`src/rtl/cla_pkg.sv`:
```
// Shared constants and stage control bundle for the pipelined CLA adder.
// Data widths depend on parameters, so the data half of a stage lives in the top.
package cla_pkg;

   localparam int BLK_W = 4;

   typedef struct packed {
      logic valid;
      logic carry;
      logic ovf;
   } stage_ctl_t;

   function automatic int stages(input int width, input int gps);
      return width / (BLK_W * gps);
   endfunction

endpackage

```
`src/rtl/cla4_gp.sv`:
```
// Combinational 4-bit carry-lookahead group.
// Exports group generate/propagate and the carry into bit 3 for overflow.
module cla4_gp (
   input  logic [3:0] a,
   input  logic [3:0] b,
   input  logic       cin,
   output logic [3:0] s,
   output logic       g,
   output logic       p,
   output logic       c3
);

   logic [3:0] gi;
   logic [3:0] pi;
   logic [3:0] c;

   assign gi = a & b;
   assign pi = a ^ b;

   assign c[0] = cin;
   assign c[1] = gi[0] | (pi[0] & cin);
   assign c[2] = gi[1] | (pi[1] & gi[0])
               | (pi[1] & pi[0] & cin);
   assign c[3] = gi[2] | (pi[2] & gi[1])
               | (pi[2] & pi[1] & gi[0])
               | (pi[2] & pi[1] & pi[0] & cin);

   assign g = gi[3] | (pi[3] & gi[2])
            | (pi[3] & pi[2] & gi[1])
            | (pi[3] & pi[2] & pi[1] & gi[0]);
   assign p = &pi;

   assign s  = pi ^ c;
   assign c3 = c[3];

endmodule

```
`src/rtl/cla_adder_pipe.sv`:
```
// Pipelined carry-lookahead adder/subtractor with valid/ready on both sides.
// Each stage adds 4*GROUPS_PER_STAGE bits; the carry crosses stage registers.
module cla_adder_pipe
   import cla_pkg::*;
#(
   parameter int WIDTH            = 16,
   parameter int GROUPS_PER_STAGE = 1
) (
   input  logic             clk,
   input  logic             rst_n,
   input  logic             in_valid,
   output logic             in_ready,
   input  logic [WIDTH-1:0] a,
   input  logic [WIDTH-1:0] b,
   input  logic             c_in,
   input  logic             sub,
   output logic             out_valid,
   input  logic             out_ready,
   output logic [WIDTH-1:0] sum,
   output logic             c_out,
   output logic             ovf
);

   localparam int GPS    = GROUPS_PER_STAGE;
   localparam int SW     = BLK_W * GPS;
   localparam int STAGES = stages(WIDTH, GPS);

   typedef struct packed {
      stage_ctl_t       ctl;
      logic [WIDTH-1:0] sum_lo;
      logic [WIDTH-1:0] a_hi;
      logic [WIDTH-1:0] b_hi;
   } stage_t;

   if ((WIDTH < BLK_W) || (WIDTH % SW != 0)) begin : g_bad_width
      $error("cla_adder_pipe: WIDTH must be a multiple of 4*GROUPS_PER_STAGE");
   end

   logic   en;
   stage_t pipe [STAGES+1];

   assign en       = !pipe[STAGES].ctl.valid || out_ready;
   assign in_ready = en;

   assign pipe[0] = '{
      ctl:    '{valid: in_valid, carry: sub ? 1'b1 : c_in, ovf: 1'b0},
      sum_lo: '0,
      a_hi:   a,
      b_hi:   sub ? ~b : b
   };

   for (genvar k = 0; k < STAGES; k++) begin : g_stage
      localparam int LO = k * SW;

      logic [GPS-1:0] gg;
      logic [GPS-1:0] pp;
      logic [GPS-1:0] c3v;
      logic [GPS:0]   gc;
      logic [SW-1:0]  s;
      logic           c3_unused;
      stage_t         prv;
      stage_t         stg_d;
      stage_t         stg_q;

      assign prv = pipe[k];

      for (genvar g = 0; g < GPS; g++) begin : g_grp
         cla4_gp u_grp (
            .a   (prv.a_hi[LO+g*BLK_W +: BLK_W]),
            .b   (prv.b_hi[LO+g*BLK_W +: BLK_W]),
            .cin (gc[g]),
            .s   (s[g*BLK_W +: BLK_W]),
            .g   (gg[g]),
            .p   (pp[g]),
            .c3  (c3v[g])
         );
      end

      // Flat sum-of-products per group carry: no ripple between groups.
      always_comb begin
         logic t;
         logic m;
         gc    = '0;
         gc[0] = prv.ctl.carry;
         for (int j = 1; j <= GPS; j++) begin
            t = prv.ctl.carry;
            for (int i = 0; i < j; i++) t = t & pp[i];
            for (int i = 0; i < j; i++) begin
               m = gg[i];
               for (int n = i + 1; n < j; n++) m = m & pp[n];
               t = t | m;
            end
            gc[j] = t;
         end
      end

      always_comb begin
         stg_d                  = prv;
         stg_d.sum_lo[LO +: SW] = s;
         stg_d.a_hi[LO +: SW]   = '0;
         stg_d.b_hi[LO +: SW]   = '0;
         stg_d.ctl.carry        = gc[GPS];
         stg_d.ctl.ovf          = c3v[GPS-1] ^ gc[GPS];
      end

      assign c3_unused = ^c3v;

      always_ff @(posedge clk or negedge rst_n) begin
         if (!rst_n) begin
            stg_q <= '0;
         end else if (en) begin
            stg_q <= stg_d;
         end
      end

      assign pipe[k+1] = stg_q;
   end

   assign out_valid = pipe[STAGES].ctl.valid;
   assign sum       = pipe[STAGES].sum_lo;
   assign c_out     = pipe[STAGES].ctl.carry;
   assign ovf       = pipe[STAGES].ctl.ovf;

endmodule

```
`config.mk`:
```
export PLATFORM = asap7
export DESIGN_NAME = cla_adder_pipe
export DESIGN_NICKNAME = d
export VERILOG_FILES = /design/src/rtl/cla_pkg.sv /design/src/rtl/cla4_gp.sv /design/src/rtl/cla_adder_pipe.sv
export SDC_FILE = /design/constraint.sdc
export NUM_CORES = 1
export LEC_CHECK = 0
export BUFFER_PORTS_ARGS = -buffer_cell BUFx3_ASAP7_75t_R
export CORE_MARGIN = 1
export CORE_UTILIZATION = 45
export CORNER = TC
export DETAILED_ROUTE_END_ITERATION = 6
export PLACE_DENSITY = 0.77
export SLEW_MARGIN = 25
export SYNTH_ARGS = -nofsm -noshare
export SYNTH_HDL_FRONTEND = slang
export SYNTH_SLANG_ARGS = --single-unit
```
`constraint.sdc`:
```
# times in ps, capacitances in fF
create_clock -name clk -period 535 [get_ports clk]
set_input_delay 26.75 -clock clk [delete_from_list [all_inputs] [get_ports clk]]
set_output_delay 26.75 -clock clk [all_outputs]
set_load 3 [all_outputs]
```
==> results.cfg <==
[yosys]
ys_types = 23
seq_area_frac_synth = 0.529
synth_area_um2 = 69.5
synthSimpleGateAreaFrac = 0.131
synth.avg_cell_area_um2 = 0.161
synth_warnings = 1
synth_xor_area_frac = 0.0692
synth_seq_cells = 97
synthAdderAreaFrac = 0.0472
synthCells = 431
synth_compound_area_frac = 0.170
synth_comb_area_leader = compound AO/OA/AOI/OAI gates

[cells_and_area]
area_delta_synth_final_pct = 21.8
post-route-util = 0.563
drive_above_1_share = 0.397
final_area_um2 = 84.7
fin_nets = 662
antenna_cells = 0
final_cell_mix = DFFASRHQNx1 (97), TIEHIx1 (97), BUFx3 (60)
instances_no_fill = 710

[drt]
dr.pass1.iters = 3
drc_errors = 0
via_count = 4198
vias_per_cell = 5.91
totalWireLength_um = 1050
post_drt_wl_per_cell_um = 1.48
antenna_left = 0
drt_iter0_drc = 106

[critical_path]
cp_max_fo = 81
cpPeakStageDelay_ps = 69
critPathSlowestCell = DFFASRHQNx1
path_buf_inv = 2
path_class = flip-flop to flip-flop
required_ps = 584
startpoint_type = flip-flop
path_cells = NOR2x1, INVx4, BUFx6f, NAND2x1, OA21x2
crit_arrival_ps = 368
end_kind = flip-flop
path_delay_family = buffers and inverters

[clocking]
cts_sinks = 97
cts_setup_buffers = 0
numCtsBuffers = 9
clk_pin_slew_ps = 30
clk_latency_ps = 66
ctsRootBufferMaster = BUFx4
cts_buffer_depth = 2
htreeDepth = 3
cts_tree = done

[place]
place_area_um2 = 80.0
dp_cells = 655
hpwl_um = 744
dp_worst_setup_slack_ps = 238
port_buffers = 57
place.gp.congestion = 0.517

[grt]
grt_usage = 0.0661
m2_usage = 0.153
grt_use_m4 = 0.0185
use_m3 = 0.132
overflow = 0
grt_pass1_vias = 4107
grt_start_max_net_pins = 82
grt_busiest_layer = M2
grt_pass1_wl_um = 1860

[die]
rows = 45
ioPinCount = 58
floorplan.initialDensity = 0.463
coreArea_um2 = 150
die-area_um2 = 208
fp.dieW_um = 14.4
dieHeight_um = 14.4

[run_status]
run_status = finished clean

[timing]
worst_pin_slew_ps = 207
slew_headroom = 0.355
fin_hold_ws_ps = 6.92
finalCritPeriodShare = 0.596
fin_crit_ps = 319
setup_viol = 0
slew_viol_final = 0
tns_ps = 0
hold_viol_final = 0
clock-skew-final_ps = 4.72
rsz0062_at_grt = false
setup_ws_ps = 216
max_freq_ghz = 3.14

[power]
p_leak_nw = 52.8
total_power_mw = 0.961
power_density_nw_per_um2 = 11400
ir_drop_mv = 2.74

[flow_run]
drv_cap = 0

[hold_path]
hold_path.class = primary input to flip-flop
-- worst paths after layout --
check	cells after the start	end	slack, ps	start
min	4	g_stage[0].stg_q[49]	7	a[2]
max in group asynchronous	3	sum[0]	459	rst_n
min reg2reg	1	g_stage[2].stg_q[33]	52	g_stage[1].stg_q[33]
min in group asynchronous	3	g_stage[2].stg_q[49]	16	rst_n
max reg2reg	5	sum[4]	216	out_valid
max	5	sum[4]	216	out_valid
-- layout make-up --
cell class	count	area [µm²]
multi-input cells	266	29.0
inverters	44	2.00
tie cells	97	4.24
clock inverters	7	0.860
repair buffers	100	8.24
clock buffers	9	0.919
flip-flops and latches	97	36.8
well taps	90	2.62
fillers	762	65.6
-- metal layers --
metal,vias to the layer above,wire (µm)
M7,-,0
M2,2351,413
M6,0,0
M1,1619,-
M5,0,31
M3,196,529
M4,32,77
-- Yosys cell counts, drive strengths merged --
library cell / n / area [µm²]
AOI21: 39 / 4.55
MAJ: 11 / 1.44
TIEHI: 1 / 0.0437
AO21: 34 / 2.97
OR4: 1 / 0.102
NOR2: 27 / 2.36
OA22: 2 / 0.292
OR3: 1 / 0.0875
FA: 9 / 1.84
NAND2: 25 / 2.19
XNOR2: 13 / 2.08
OR2: 2 / 0.175
DFFASRHQN: 97 / 36.8
XOR2: 17 / 2.73
OAI21: 2 / 0.233
AO221: 1 / 0.160
BUF: 23 / 1.75
OA21: 26 / 2.65
INV: 44 / 1.95
AND2: 48 / 4.20
OA211: 8 / 0.933
-- cell families (layout without fill, tap and decap cells) --
logic type,Yosys count,count (layout)
AND/OR/NAND/NOR,104,104
XOR/XNOR,30,30
buffers and inverters,67,160
adder cells (fa/ha/maj),20,20
AO/OA/AOI/OAI,112,112
flip-flops,97,97
other,1,97
-- power by group --
part / internal, mW / switching, mW / total, mW
Clock: 0.0378 / 0.0762 / 0.114
Sequential: 0.348 / 0.0683 / 0.417
Combinational: 0.229 / 0.202 / 0.430
-- worst register-to-register path: cells and delay by family, from the launching register on --
family,cells,stage delay [ps]
compound gates,1,24
buf+inv,2,145
flops,1,69
simple gates,2,64
-- what timing repair did --
item	CTS	global route
setup endpoints to repair	0	0
gates resized for setup	0	0
hold buffers	39	0
hold endpoints to repair	70	0
-- flip-flops by register name, indices dropped and copies added (netlist names) --
signal and flops:
c_out 1, g_stage.stg_q 78, out_valid 1, ovf 1, sum 16
Note: power is estimated with default switching activity, not from simulation.
